[src/rtl/lpf_decim_sat.sv]
// lpf_decim_sat: decimates the FIR output, rounds/shifts, saturates and buffers it behind a ready/valid port.
// Define LPF_DECIM_SAT_CNT_EN to build the saturation event counter on SatCnt; otherwise SatCnt is tied to 0.
module lpf_decim_sat #(
    parameter int DW    = 16,
    parameter int OW    = 8,
    parameter int SHIFT = 4,
    parameter int DECW  = 4,
    parameter int FD    = 4
) (
    input  logic            Clk,
    input  logic            Rst,
    input  logic            Clear,
    input  logic [DECW-1:0] DecRatio,
    input  logic [DW-1:0]   DataIn,
    input  logic            DataInVld,
    output logic [OW-1:0]   DataOut,
    output logic            DataOutVld,
    input  logic            DataOutRdy,
    output logic            Ovf,
    output logic [15:0]     SatCnt
);
    localparam int AW     = (FD > 1) ? $clog2(FD) : 1;
    localparam int CW     = AW + 1;
    localparam int RND_SH = (SHIFT > 0) ? SHIFT - 1 : 0;
    localparam logic signed [DW:0] RND     = (SHIFT > 0) ? ((DW+1)'(1) << RND_SH) : '0;
    localparam logic signed [DW:0] SAT_MAX = (DW+1)'((64'd1 << (OW - 1)) - 64'd1);
    localparam logic signed [DW:0] SAT_MIN = ~SAT_MAX;

    // ---------------- decimation ----------------
    logic [DECW-1:0] phase_reg;
    logic [DECW-1:0] ratio_reg;
    logic [DECW-1:0] ratio_eff;
    logic            keep;

    assign ratio_eff = (DecRatio == '0) ? DECW'(1) : DecRatio;
    assign keep      = DataInVld && (phase_reg == '0);

    // The ratio is sampled only at a group boundary so a mid-group change never shortens a group.
    always_ff @(posedge Clk or posedge Rst) begin
        if (Rst) begin
            phase_reg <= '0;
            ratio_reg <= DECW'(1);
        end else if (Clear) begin
            phase_reg <= '0;
            ratio_reg <= DECW'(1);
        end else if (DataInVld) begin
            if (phase_reg == '0) begin
                ratio_reg <= ratio_eff;
                phase_reg <= (ratio_eff == DECW'(1)) ? '0 : DECW'(1);
            end else if (phase_reg == ratio_reg - DECW'(1)) begin
                phase_reg <= '0;
            end else begin
                phase_reg <= phase_reg + DECW'(1);
            end
        end
    end

    // ---------------- stage 1: round and shift ----------------
    logic signed [DW:0] din_ext;
    logic signed [DW:0] rnd_sum;
    logic signed [DW:0] s1_reg;
    logic               s1_vld_reg;

    assign din_ext = {DataIn[DW-1], DataIn};
    assign rnd_sum = din_ext + RND;

    // ---------------- stage 2: saturate ----------------
    logic          s1_hi;
    logic          s1_lo;
    logic [OW-1:0] sat_val;
    logic [OW-1:0] s2_reg;
    logic          s2_vld_reg;

    assign s1_hi = (s1_reg > SAT_MAX);
    assign s1_lo = (s1_reg < SAT_MIN);

    always_comb begin
        sat_val = s1_reg[OW-1:0];
        if (s1_hi) begin
            sat_val = SAT_MAX[OW-1:0];
        end else if (s1_lo) begin
            sat_val = SAT_MIN[OW-1:0];
        end
    end

    always_ff @(posedge Clk or posedge Rst) begin
        if (Rst) begin
            s1_reg     <= '0;
            s1_vld_reg <= 1'b0;
            s2_reg     <= '0;
            s2_vld_reg <= 1'b0;
        end else begin
            s1_reg <= rnd_sum >>> SHIFT;
            s2_reg <= sat_val;
            if (Clear) begin
                s1_vld_reg <= 1'b0;
                s2_vld_reg <= 1'b0;
            end else begin
                s1_vld_reg <= keep;
                s2_vld_reg <= s1_vld_reg;
            end
        end
    end

    // ---------------- output FIFO (show-ahead, registered head) ----------------
    logic [FD-1:0][OW-1:0] mem;
    logic [AW-1:0]         wr_ptr_reg;
    logic [AW-1:0]         rd_ptr_reg;
    logic [AW-1:0]         rd_ptr_next;
    logic [CW-1:0]         count_reg;
    logic [CW-1:0]         remain;
    logic [CW-1:0]         count_next;
    logic [OW-1:0]         dout_reg;
    logic                  out_vld_reg;
    logic                  ovf_reg;
    logic                  pop;
    logic                  full;
    logic                  push;
    logic                  drop;
    logic [OW-1:0]         head_next;

    assign pop         = out_vld_reg && DataOutRdy;
    assign full        = (count_reg == CW'(FD));
    assign push        = s2_vld_reg && (!full || pop);
    assign drop        = s2_vld_reg && full && !pop;
    assign remain      = count_reg - CW'(pop);
    assign count_next  = remain + CW'(push);
    assign rd_ptr_next = rd_ptr_reg + AW'(pop);

    genvar gi;
    generate
        for (gi = 0; gi < FD; gi++) begin : g_slot
            logic [OW-1:0] slot_reg;
            always_ff @(posedge Clk) begin
                if (push && (wr_ptr_reg == AW'(gi))) begin
                    slot_reg <= s2_reg;
                end
            end
            assign mem[gi] = slot_reg;
        end
    endgenerate

    // When nothing else is stored, the incoming sample bypasses straight to the head for 3-cycle latency.
    always_comb begin
        head_next = dout_reg;
        if (remain != '0) begin
            head_next = mem[rd_ptr_next];
        end else if (push) begin
            head_next = s2_reg;
        end
    end

    always_ff @(posedge Clk or posedge Rst) begin
        if (Rst) begin
            wr_ptr_reg  <= '0;
            rd_ptr_reg  <= '0;
            count_reg   <= '0;
            dout_reg    <= '0;
            out_vld_reg <= 1'b0;
            ovf_reg     <= 1'b0;
        end else if (Clear) begin
            wr_ptr_reg  <= '0;
            rd_ptr_reg  <= '0;
            count_reg   <= '0;
            dout_reg    <= '0;
            out_vld_reg <= 1'b0;
            ovf_reg     <= 1'b0;
        end else begin
            wr_ptr_reg  <= wr_ptr_reg + AW'(push);
            rd_ptr_reg  <= rd_ptr_next;
            count_reg   <= count_next;
            dout_reg    <= head_next;
            out_vld_reg <= (count_next != '0);
            if (drop) begin
                ovf_reg <= 1'b1;
            end
        end
    end

    assign DataOut    = dout_reg;
    assign DataOutVld = out_vld_reg;
    assign Ovf        = ovf_reg;

    // ---------------- saturation counter ----------------
`ifdef LPF_DECIM_SAT_CNT_EN
    logic        s2_sat_reg;
    logic [15:0] sat_cnt_reg;

    // Counted at stage 2 so samples later dropped by a full FIFO are still included.
    always_ff @(posedge Clk or posedge Rst) begin
        if (Rst) begin
            s2_sat_reg  <= 1'b0;
            sat_cnt_reg <= '0;
        end else begin
            s2_sat_reg <= s1_hi || s1_lo;
            if (s2_vld_reg && s2_sat_reg && (sat_cnt_reg != 16'hFFFF)) begin
                sat_cnt_reg <= sat_cnt_reg + 16'd1;
            end
        end
    end

    assign SatCnt = sat_cnt_reg;
`else
    assign SatCnt = '0;
`endif

endmodule

[config.mk]
export PLATFORM = asap7
export DESIGN_NAME = lpf_decim_sat
export DESIGN_NICKNAME = d
export VERILOG_FILES = /design/src/rtl/lpf_decim_sat.sv
export SDC_FILE = /design/constraint.sdc
export NUM_CORES = 1
export LEC_CHECK = 0
export BUFFER_PORTS_ARGS = -buffer_cell BUFx2_ASAP7_75t_R
export CORE_MARGIN = 1
export CORE_UTILIZATION = 64
export CORNER = TC
export CTS_CLUSTER_DIAMETER = 15
export DETAILED_ROUTE_END_ITERATION = 7
export GPL_TIMING_DRIVEN = 0
export HOLD_SLACK_MARGIN = 5.0
export PLACE_DENSITY = 0.83
export SYNTH_ARGS = -nofsm -noshare
export SYNTH_HDL_FRONTEND = slang
export SYNTH_SLANG_ARGS = --single-unit
[constraint.sdc]
# times in ps, capacitances in fF
create_clock -name Clk -period 466 [get_ports Clk]
set_input_delay 23.3 -clock Clk [delete_from_list [all_inputs] [get_ports Clk]]
set_output_delay 23.3 -clock Clk [all_outputs]
set_load 1 [all_outputs]
# [Word-level counts from Yosys, hierarchy flattened]
# Cells that the tools add are included.
[word_totals] ff_bits=80 latch_bits=0 mem_bits_rw=0 mem_bits_ro=0 in_bits=25 output_inout_bits=26 wordCells=78 memories=0
[classes] n_addsub=7 mul=0 div=0 order_cmp=3 n_eq_ne=6 n_shift=0 muxes=24 bitwise=0 n_reduce_logical=22
[ops] cell="two-way mux 8 bit" n=6
[ops] cell="two-way mux 4 bit" n=8
[ops] cell="adder 16 x 5 -> 17 bit, second input constant" n=1
[ops] cell="binary-select mux 8 bit (select 2 bit)" n=1
[ops] cell="> comparator 13 x 8 -> 1 bit, second input constant" n=1
[ops] cell="< comparator 13 x 8 -> 1 bit, second input constant" n=1
[ops] cell="logical AND 1 bit" n=9
[ops] cell="nonzero test 3 bit" n=3
[ops] cell="logical NOT 4 bit" n=2
[ops] cell="two-way mux 1 bit" n=6
[ops] cell="nonzero test 2 bit" n=3
[ops] cell="adder 2 x 1 -> 2 bit" n=2
[ops] cell="adder 4 x 1 -> 4 bit, second input constant" n=1
[ops] cell="== test 2 bit, second input constant" n=2
[ops] cell="== test 4 x 1 -> 1 bit, second input constant" n=1
[ops] cell="== test 4 bit" n=1
[ops] cell="two-way mux 2 bit" n=2
[ops] cell="subtractor 4 x 1 -> 4 bit, second input constant" n=1
[ops] cell="adder 3 x 1 -> 3 bit" n=1
[ops] cell="== test 3 bit, second input constant" n=1
[ops] cell="< comparator 2 x 3 -> 1 bit, second input constant" n=1
[ops] cell="two-way mux 3 bit" n=1
[ops] cell="subtractor 3 x 1 -> 3 bit" n=1
[ops] cell="== test 2 x 1 -> 1 bit, second input constant" n=1
[ops] cell="4 further kinds" n=5

# [Longest topological paths before layout]
# Gate-level depths: netlist (run 1).
[depth] depth_word=7 ltp_mapped=8 mapped_depth_nobuf=5

# [Worst setup path after synthesis (run 1)]
# No wires, ideal clock.
[synth_timing] kind="register to register" startpoint="reg out_vld_reg (netlist: DataOutVld)" endpoint="reg g_slot[3].slot_reg[7]" setup_time_ps=17.8 t_arrival_ps=253.3 t_required_ps=448.2 path_slack_ps=195.0 stages_incl_launch_ff=8 path_buffers=2 path_cell_list="DFFASRHQNx1 -> INVx6 -> AOI211x1 -> OR4x1 -> BUFx6f -> BUFx12f -> NAND2x2 -> OA21x2"
[synth_between] elab_chain_cells=4
[synth_rtl] element="start: declaration" line="114" rtl="logic out_vld_reg;"
[synth_rtl] element="start signal: assignment" line="173" rtl="out_vld_reg <= (count_next != '0);"
[synth_rtl] element="logical AND 1 bit" line="122" rtl="assign pop = out_vld_reg && DataOutRdy;"
[synth_rtl] element="logical OR 1 bit" line="124" rtl="assign push = s2_vld_reg && (!full || pop);"
[synth_rtl] element="logical AND 1 bit" line="124"
[synth_rtl] element="logical AND 1 bit" line="135" rtl="if (push && (wr_ptr_reg == AW'(gi))) begin"
[synth_rtl] element="end signal: assignment" line="136" rtl="slot_reg <= s2_reg;"
[synth_rtl] element="end: declaration" line="133" rtl="logic [OW-1:0] slot_reg;"
# Every way passes these cells.
# A chain may end at the register's enable or synchronous reset.

# [Worst setup path in the final report (run 1)]
[layout_timing] startpoint="reg out_vld_reg (netlist: DataOutVld)" endpoint="reg g_slot[2].slot_reg[6]"
[layout_between] elab_chain_cells=4
[layout_rtl] element="logical AND 1 bit" line="122"
[layout_rtl] element="logical OR 1 bit" line="124"
[layout_rtl] element="logical AND 1 bit" line="124"
[layout_rtl] element="logical AND 1 bit" line="135"
[layout_rtl] element="end signal: assignment" line="136"
[layout_rtl] element="end: declaration" line="133"
# Every way passes these cells.

==> results.cfg, run 1 <==
[clock_network]
cts_resized = 0
clkTransAtPathRegs_ps = 42
cts_tree = built
cts_hold_buf = 51
clock_latency_ps = 68
numCtsBuffers = 9
h-tree-depth = 3
cts_buffer_depth = 2
clock-sinks = 80
cts-root-buf = BUFx2
post-cts-setup-buffers = 0

[sta]
rsz0062_at_grt = no
finalMaxSlewViolations = 0
finalClockSkew_ps = 6.71
fin_crit_ps = 299
worst_pin_slew_ps = 73.0
fmaxAchievable_ghz = 3.35
fin_crit_sh_pct = 64.1
fin_setup_tns_ps = 0
slew-limit-headroom_pct = 77.2
setup_ws_ps = 167
setup_viol = 0
final_hold_viol_count = 0

[power_and_ir_drop]
p_clk_share_pct = 20.0
combPwrFrac_pct = 39.5
p_int_w = 0.000452
sw_frac_of_total_pct = 34.3
p_leak_nw = 64.1
seq_power_share_pct = 40.5
p_sw_w = 0.000236
vdd_drop_max_v = 0.00322
p_per_area_nw_per_um2 = 9000

[setup_path]
startpoint = DataOutVld
cp_num_cells = 7
path_cells = INVx6 -> AOI211x1 -> OR4x1 -> BUFx6f -> BUFx12f -> NAND2x1 -> OA21x2
end_kind = register
worst-path-buf-inv = 3
cp.arrival_ps = 355
cp-start-kind = register
crit_family = flip-flops
cp_max_fo = 10
setup.worst_path.end = g_slot[2].slot_reg[6]
crit_slowest_cell = DFFASRHQNx1
reg2reg_to = g_slot[2].slot_reg[6]
crit_required_ps = 523
path_class = register to register
reg2reg_setup_slack_ps = 167
r2r_cells = 7
reg2reg_from = DataOutVld
critPathMaxStageDelay_ps = 93

[placed_design]
dp_hpwl_um = 830
dp_slack_ps = 176
port-buffer-count = 29
gp_congestion = 0.572
dp.cells = 614

[routing]
via_per_inst = 6.46
route.detailed.drc = 0
dr_total_vias = 4413
dr.pass1.iters = 4
route.final.wire_length_um = 1190
first_iter_violations = 111
antenna_left = 0
wl_per_cell_um = 1.75

[synthesis]
synth_fa_ha_area_share_pct = 0
yosysWarnings = 1
yosysTopAreaCell = DFFASRHQNx1
synth_compound_area_share_pct = 19.8
synth_cells = 450
async_flop_share_pct = 60.0
synth_common_cells = 61 x NAND2x1, 59 x OA21x2, 48 x DFFASRHQNx1
synth_area_leaders = DFFASRHQNx1 29%, DFFHQNx1 15%, OA21x2 9.5%
synth_comb_area_leader = simple AND/OR/NAND/NOR gates
yosys_most_used_dff = DFFASRHQNx1
synthMostInstantiatedCell = NAND2x1
synthXorXnorAreaFrac_pct = 4.32
yosys.area_share.simple_pct = 22.6
netlist_area_um2 = 63.4
ys_seq_area_share_pct = 43.4
ys_ff_latch = 80
synth_cell_types = 41
synth.top_cell.area_share_pct = 28.7
avgSynthCellArea_um2 = 0.141

[floorplan]
io_pins = 51
num_rows = 36
dieArea_um2 = 143
die_y_um = 12.0
die_w_um = 12.0
coreArea_um2 = 96.1
start_util_pct = 66.0

[finish]
largest_register_ffs = 32
drive_above_1_share_pct = 42.9
multi_input_area_um2 = 29.7
seq_area_um2 = 27.5
area_growth_pct = 20.5
fillers = 458
final_util_pct = 79.5
fin_cells = 683
fin_nets = 631
diodes = 0

[worst_hold_path]
hp-class = primary input to register
min-delay-start = DecRatio[0]

[global_routing]
grt_max_degree = 31
grt_pass1_vias = 4244
grt_pass1_wl_um = 1980
grt.overflow.total = 0
grtUsageTotal_pct = 11.0

[outcome]
outcome = finished, final reports clean

[run]
max-cap-violations = 0
[through the flow]
stage	hold WS, ps	area, µm²	total power (W)
2_1_floorplan	33.3	66.1	0.000505
3_3_place_gp	51.0	70.3	0.000541
3_5_place_dp	44.5	70.7	0.000547
4_1_cts	5.21	76.3	0.000686
5_1_grt	6.65	76.4	0.000710
6_report	10.7	76.4	0.000687
[cells by family (layout without fill, tap and decap cells)]
kind of cell / Yosys count / count (layout)
other: 2 / 64
buffers and inverters: 80 / 179
AO/OA/AOI/OAI: 119 / 119
flip-flops: 80 / 80
XOR/XNOR: 17 / 17
AND/OR/NAND/NOR: 152 / 152
[worst min path at each step]
stage / endpoint / slack, ps / cells after the start
after floorplan: s1_reg[11] / 33 / 2
after global placement: s1_reg[11] / 51 / 3
after detailed placement: ratio_reg[2] / 45 / 2
after CTS: Ovf / 5 / 4
after global routing: s1_reg[12] / 7 / 5
final: ratio_reg[0] / 11 / 4
[power by group through the flow]
stage	clock (W)	combinational [W]	sequential (W)
floorplan	0	0.000226	0.000280
global placement	0	0.000257	0.000284
detailed placement	0	0.000262	0.000285
CTS	0.000138	0.000270	0.000278
global route	0.000144	0.000285	0.000281
finish	0.000138	0.000272	0.000278
[layout by cell type (no fill, tap or decap), types with 2 or more instances in the layout]
master	netlist	layout
OAI21x1	2	2
NOR2x1	13	13
OA21x2	59	59
OA211x2	5	5
OAI22x1	9	9
NAND3x1	2	2
AO32x1	2	2
OA33x2	2	2
INVx1	34	33
OR4x1	8	8
AND2x2	18	18
INVx2	1	2
AND5x1	2	2
INVx6	1	2
BUFx12f	4	4
AND4x2	3	3
AND3x1	8	8
AO21x1	28	28
XOR2x2	8	8
BUFx2	27	118
OR2x2	8	8
BUFx3	6	6
TIELOx1	1	16
NAND2x2	2	2
NAND2x1	61	61
INVx3	1	3
AOI21x1	10	10
OR3x1	10	10
BUFx10	0	2
XNOR2x2	8	8
DFFASRHQNx1	48	48
DFFHQNx1	32	32
AND4x1	14	14
TIEHIx1	1	48
BUFx6f	5	5
[layer usage]
metal / wire length (µm) / vias to the layer above / GRT usage [%]
M3: 660 / 270 / 24.4
M2: 397 / 2370 / 23.3
M1: - / 1741 / -
M6: 0 / 0 / 0
M7: 0 / - / 0
M4: 106 / 32 / 3.05
M5: 29 / 0 / 2.74
[cell type report]
| cell class | instances | share of cell area, % |
|---|---|---|
| multi-input combinational | 288 | 38.8 |
| tie | 64 | 3.66 |
| sequential | 80 | 36.0 |
| tap | 72 | 2.75 |
| timing repair buffer | 83 | 8.24 |
| clock inverter | 4 | 0.477 |
| buffer | 43 | 5.74 |
| clock buffer | 12 | 1.97 |
| inverter | 37 | 2.29 |
[worst min-delay path: stages]
cell	delay [ps]
BUFx2	15
BUFx2	17
OR3x1	25
AO21x1	20
Power figures use the tool's default switching activity.
==> inputs of run 2 (changes only) <==
- CORE_UTILIZATION: 64 -> 54
- PLACE_DENSITY: 0.83 -> 0.75
- clock period: 466 -> 245 ps (I/O delays scaled with it)
==> run 2 against run 1 <==
The run now ends with negative setup slack unresolved. Cell count increased by 7.0%. Critical path depth increased by 1. Register-to-register slack got worse by 190 ps. Flip-flop and latch count unchanged.
==> results.cfg, run 2 (same netlist as run 1, synthesis figures left out) <==
[sta]
worst_pin_slew_ps = 73.1
rsz0062_at_grt = yes
finalClockSkew_ps = 4.50
fmaxAchievable_ghz = 3.70
fin_crit_sh_pct = 110
fin_crit_ps = 270
fin_setup_tns_ps = -900
slew-limit-headroom_pct = 77.2
setup_viol = 42
final_hold_viol_count = 0
finalMaxSlewViolations = 0
setup_ws_ps = -25.2

[global_routing]
grt_busiest_layer = M3
grt_use_m2_pct = 19.2
grt_max_degree = 32
grt_pass1_wl_um = 1980
groute.layer.m4.usage_pct = 2.04
use_m3_pct = 20.7
grt_pass1_vias = 4401
grt.overflow.total = 0
grtUsageTotal_pct = 9.31

[setup_path]
crit_required_ps = 297
cp_common_cell = BUFx6f
reg2reg_from = DataOutVld
end_kind = register
cp.arrival_ps = 322
critPathMaxStageDelay_ps = 64
cp-start-kind = register
path_cells = BUFx6f -> INVx6 -> AOI211x1 -> OR4x1 -> BUFx6f -> BUFx12f -> NAND2x2 -> OA21x2
cp_max_fo = 5
path_class = register to register
reg2reg_to = g_slot[0].slot_reg[6]
crit_slowest_cell = DFFASRHQNx1
r2r_cells = 8
reg2reg_setup_slack_ps = -25

[placed_design]
placed_area_um2 = 71.0
dp_hpwl_um = 819
port-buffer-count = 29
dp.cells = 620
gp_congestion = 0.568

[outcome]
violations = negative setup slack
outcome = finished with violations

[routing]
route.final.wire_length_um = 1250
antenna_left = 0
dr_total_vias = 4568
wl_m3_um = 679
m4_wirelength_um = 98
dr.pass1.iters = 4
route.detailed.drc = 0
first_iter_violations = 117
wl_per_cell_um = 1.70
via_per_inst = 6.25
m2_length_um = 434

[power_and_ir_drop]
p_per_area_nw_per_um2 = 17400
p_leak_nw = 77.1
power.total_w = 0.00145
vdd_drop_max_v = 0.00991

[floorplan]
die_w_um = 12.8
start_util_pct = 55.8
dieArea_um2 = 165
coreArea_um2 = 114
die_y_um = 12.8
io_pins = 51
num_rows = 39

[finish]
final_area_um2 = 83.1
fin_nets = 673
multi_input_area_um2 = 30.9
mostFrequentLayoutCell = BUFx2
drive_above_1_share_pct = 50.2
area_growth_pct = 31.1
largest_register_ffs = 32
final_cell_mix = 111 x BUFx2, 59 x OA21x2, 48 x DFFASRHQNx1, 48 x TIEHIx1, 45 x NAND2x1
final_util_pct = 73.1
fin_cells = 731
diodes = 0
seq_area_um2 = 27.5
fillers = 528

[clock_network]
clkTransAtPathRegs_ps = 27
clock_latency_ps = 64
clock-sinks = 80
cts_tree = built
cts_buffer_depth = 2
h-tree-depth = 3
numCtsBuffers = 9
cts-root-buf = BUFx4

[worst_hold_path]
min_to = ratio_reg[0]
min-delay-start = DecRatio[0]
hp-class = primary input to register
whs_path_depth = 4

[run]
max-cap-violations = 0
==> run 2: cell count changes in the layout (fill, tap and decap cells not counted), moves of 4 or more <==
| cell | before | now |
|---|---|---|
| NOR2x2 | 0 | 4 |
| BUFx4 | 0 | 13 |
| NAND2x1 | 61 | 45 |
| BUFx3 | 6 | 19 |
| NOR2x1 | 13 | 9 |
| BUFx2 | 118 | 111 |
| BUFx6f | 5 | 24 |
| NAND2x2 | 2 | 18 |
==> run 2: how the worst max path moves through the flow <==
stage	endpoint	from
floorplan	g_slot[3].slot_reg[7]	DataOutVld
global placement	g_slot[2].slot_reg[6]	DataOutVld
detailed placement	g_slot[0].slot_reg[5]	DataOutVld
CTS	g_slot[2].slot_reg[5]	DataOutVld
global route	g_slot[2].slot_reg[3]	DataOutVld
finish	g_slot[0].slot_reg[6]	DataOutVld
==> run 2: through the flow <==
stage	hold slack, ps	setup WS, ps
5_1_grt	5.81	-32.4
2_1_floorplan	22.2	-25.9
3_3_place_gp	40.2	-43.4
3_5_place_dp	32.6	-45.1
6_report	7.82	-25.2
4_1_cts	5.14	-23.0
==> run 2: cell type report <==
cell class	instances	area share [%]
multi-input combinational	288	37.1
sequential	80	33.1
timing repair buffer	125	13.3
buffer	43	5.82
tie	64	3.37
tap	78	2.74
inverter	37	2.16
clock buffer	11	1.88
clock inverter	5	0.509
==> run 2: routing by layer <==
layer,vias up,part of all wire (%)
M3,218,55
M4,32,7.9
M6,0,0
M5,0,2.6
M2,2493,35
M7,-,0
M1,1825,-
==> run 2: timing repair <==
item / in CTS / in global routing
gates resized for setup: 30 / 12
hold buffers: 55 / 3
endpoints found under the setup margin: 43 / 45
setup buffers: 22 / 8
gates cloned: 6 / 1
endpoints found under the hold margin: 50 / 3
pin swaps: 22 / 11
==> run 2: report_power, final <==
part           internal (W)  switching, W  total [W]
sequential         0.000457     0.0000747   0.000531
clock              0.000134      0.000144   0.000278
combinational      0.000370      0.000269   0.000640
total              0.000961      0.000488    0.00145
==> run 2: critical path: cells and delay by family, from the launching register on <==
kind | cells | cell delay (ps)
flip-flops | 1 | 64
buffers and inverters | 4 | 77
AO/OA/AOI/OAI | 2 | 54
AND/OR/NAND/NOR | 2 | 58
==> inputs of run 3 (changes only) <==
- ABC_AREA: unset -> 1
- PLACE_DENSITY: 0.75 -> 0.78
- clock period: 245 -> 240 ps (I/O delays scaled with it)
==> run 3 against run 2 <==
The flow still finishes with violations (negative setup slack). Clock power shrank 2%. Via count shrank 4.3%. Die area grew 4.3%. Sequential power shrank 1%. Clock-buffer cell count grew 2. Critical path depth grew 1. Critical endpoint is now g_slot[1].slot_reg[3]. Largest cell class unchanged.
==> results.cfg, run 3 <==
[outcome]
violations = negative setup slack
outcome = finished with violations

[power_and_ir_drop]
sw_frac_of_total_pct = 39.1
p_per_area_nw_per_um2 = 17000
vdd_drop_max_v = 0.0104
seq_power_share_pct = 35.9
p_int_w = 0.000893
p_clk_share_pct = 18.7
p_leak_nw = 71.7
p_sw_w = 0.000572
combPwrFrac_pct = 45.5

[sta]
holdWs_ps = 5.75
setup_ws_ps = -38.4
fin_crit_ps = 278
worst_pin_slew_ps = 81.9
slew-limit-headroom_pct = 74.4
setup_viol = 46
final_hold_viol_count = 0
fin_crit_sh_pct = 116
finalMaxSlewViolations = 0
finalClockSkew_ps = 4.97
rsz0062_at_grt = yes
fmaxAchievable_ghz = 3.59

[floorplan]
io_pins = 51
start_util_pct = 55.7
coreArea_um2 = 120
die_w_um = 13.1
dieArea_um2 = 172
num_rows = 40
die_y_um = 13.1

[finish]
area_growth_pct = 29.3
final_cell_mix = 110 x BUFx2, 81 x INVx1, 50 x OAI21x1
diodes = 0
largest_register_ffs = 32
mostFrequentLayoutCell = BUFx2
final_area_um2 = 86.2
fin_nets = 698
drive_above_1_share_pct = 38.9
fillers = 571

[routing]
via_per_inst = 5.77
dr_total_vias = 4373
route.final.wire_length_um = 1180
first_iter_violations = 61
antenna_left = 0
route.detailed.drc = 0
dr.pass1.iters = 4
wl_per_cell_um = 1.55

[setup_path]
reg2reg_setup_slack_ps = -38
path_class = register to register
worst-path-buf-inv = 2
crit_family = simple AND/OR/NAND/NOR gates
reg2reg_from = DataOutVld
cp.arrival_ps = 329
crit_slowest_cell = DFFASRHQNx1
cp_max_fo = 5
r2r_cells = 9
end_kind = register
crit_required_ps = 291
cp-start-kind = register
path_cells = BUFx12 -> NOR2x2 -> NOR2x2 -> AOI21x1 -> NAND2x2 -> NOR2x2 -> BUFx6f -> NAND2x1 -> OA21x2
cp_common_cell = NOR2x2
critPathMaxStageDelay_ps = 62
reg2reg_to = g_slot[1].slot_reg[3]

[worst_hold_path]
min-delay-start = Clear
whs_path_depth = 4
min_to = DataOut[2]
hp-class = primary input to register

[placed_design]
dp_hpwl_um = 847
gp_congestion = 0.570
placed_area_um2 = 75.7
port-buffer-count = 30

[synthesis]
synth_common_cells = 83 x INVx1, 62 x NAND2x1, 50 x OAI21x1
avgSynthCellArea_um2 = 0.138
ys_seq_area_share_pct = 41.3
synth.top_cell.area_share_pct = 27.3
yosys_most_used_dff = DFFASRHQNx1
async_flop_share_pct = 60.0
synth_area_leaders = DFFASRHQNx1 27%, DFFHQNx1 14%, OAI21x1 8.8%
yosysTopAreaCell = DFFASRHQNx1
synth_cells = 484
yosysWarnings = 1
synth_cell_types = 36
synthMostInstantiatedCell = INVx1
netlist_area_um2 = 66.6
ys_ff_latch = 80

[global_routing]
grtUsageTotal_pct = 9.10
grt_max_degree = 31
grt_pass1_wl_um = 2000
grt.overflow.total = 0
grt_pass1_vias = 4415

[clock_network]
clock_latency_ps = 64
clock-sinks = 80
cts_tree = built
cts_buffer_depth = 2
h-tree-depth = 3
clkTransAtPathRegs_ps = 26
numCtsBuffers = 9
cts-root-buf = BUFx4

[run]
max-cap-violations = 0
## run 3: changes by cell type after synthesis, moves of 9 or more
| cell | previous run | this run |
|---|---|---|
| INVx1 | 34 | 83 |
| OAI21x1 | 2 | 50 |
| NAND3x1 | 2 | 34 |
| OA21x2 | 59 | 27 |
| AO21x1 | 28 | 2 |
| AND4x1 | 14 | 2 |
| AND2x2 | 18 | 9 |
| OAI22x1 | 9 | 0 |
## run 3: through the flow
stage	setup TNS (ps)	setup WS, ps	instances	utilization, %	power [W]
after floorplan	-852	-40.3	546	-	0.00105
after global placement	-1462	-54.9	656	63.0	0.00113
after detailed placement	-1590	-57.6	657	63.3	0.00114
after CTS	-1269	-33.9	749	70.8	0.00145
after global routing	-1879	-47.7	758	72.1	0.00152
final	-1465	-38.4	758	72.1	0.00146
## run 3: routing by layer
metal | up-vias | GRT usage (%) | wire length [µm]
M2 | 2361 | 18.8 | 434
M4 | 31 | 2.61 | 67
M3 | 154 | 20.2 | 641
M5 | 0 | 2.57 | 33
M7 | - | 0 | 0
M1 | 1827 | - | -
M6 | 0 | 0 | 0
## run 3: area by class of cell
cell class,count,area [µm²],area share (%)
Buffer,32,3.50,4.06
Clock buffer,13,1.71,1.98
Clock inverter,3,0.233,0.271
Inverter,89,4.24,4.92
Multi-Input combinational cell,281,33.8,39.2
Sequential cell,80,27.5,31.9
Tap cell,80,2.33,2.71
Tie cell,64,2.80,3.25
Timing Repair Buffer,116,10.0,11.7
## run 3: worst reg2reg max path, stage by stage, from the launching register on
cell,delay [ps]
DFFASRHQNx1,62
BUFx12,30
NOR2x2,17
NOR2x2,13
AOI21x1,22
NAND2x2,31
NOR2x2,23
BUFx6f,29
NAND2x1,14
OA21x2,24
## run 3: how the worst max path moves through the flow
stage,startpoint,cells past startpoint,to,slack (ps)
floorplan,DataOutVld,9,DataOut[0],-40
global placement,DataOutVld,9,DataOut[6],-55
detailed placement,DataOutVld,9,DataOut[6],-58
CTS,DataOutVld,10,DataOut[6],-34
global route,DataOutVld,10,DataOut[6],-48
finish,DataOutVld,9,g_slot[1].slot_reg[3],-38
## run 3: timing repair
item	in CTS	in global routing
gates cloned	2	1
hold buffers	58	3
hold endpoints to repair	45	3
resized for setup	18	14
setup buffers	16	5
pin swaps	8	4
endpoints found under the setup margin	46	46
## run 3: cells by family after synthesis
kind of cell / count (synthesis) / synth area share (%)
other: 2 / 0.131
XOR/XNOR: 17 / 4.09
AO/OA/AOI/OAI: 101 / 17.1
flip-flops: 80 / 41.3
buffers and inverters: 121 / 10.5
AND/OR/NAND/NOR: 163 / 26.9
## run 3: power groups by stage
| stage | clock network (W) | logic (W) | registers [W] |
|---|---|---|---|
| CTS | 0.000275 | 0.000655 | 0.000525 |
| global placement | 0 | 0.000590 | 0.000537 |
| global route | 0.000289 | 0.000702 | 0.000531 |
| detailed placement | 0 | 0.000597 | 0.000539 |
| floorplan | 0 | 0.000521 | 0.000531 |
| finish | 0.000273 | 0.000666 | 0.000525 |
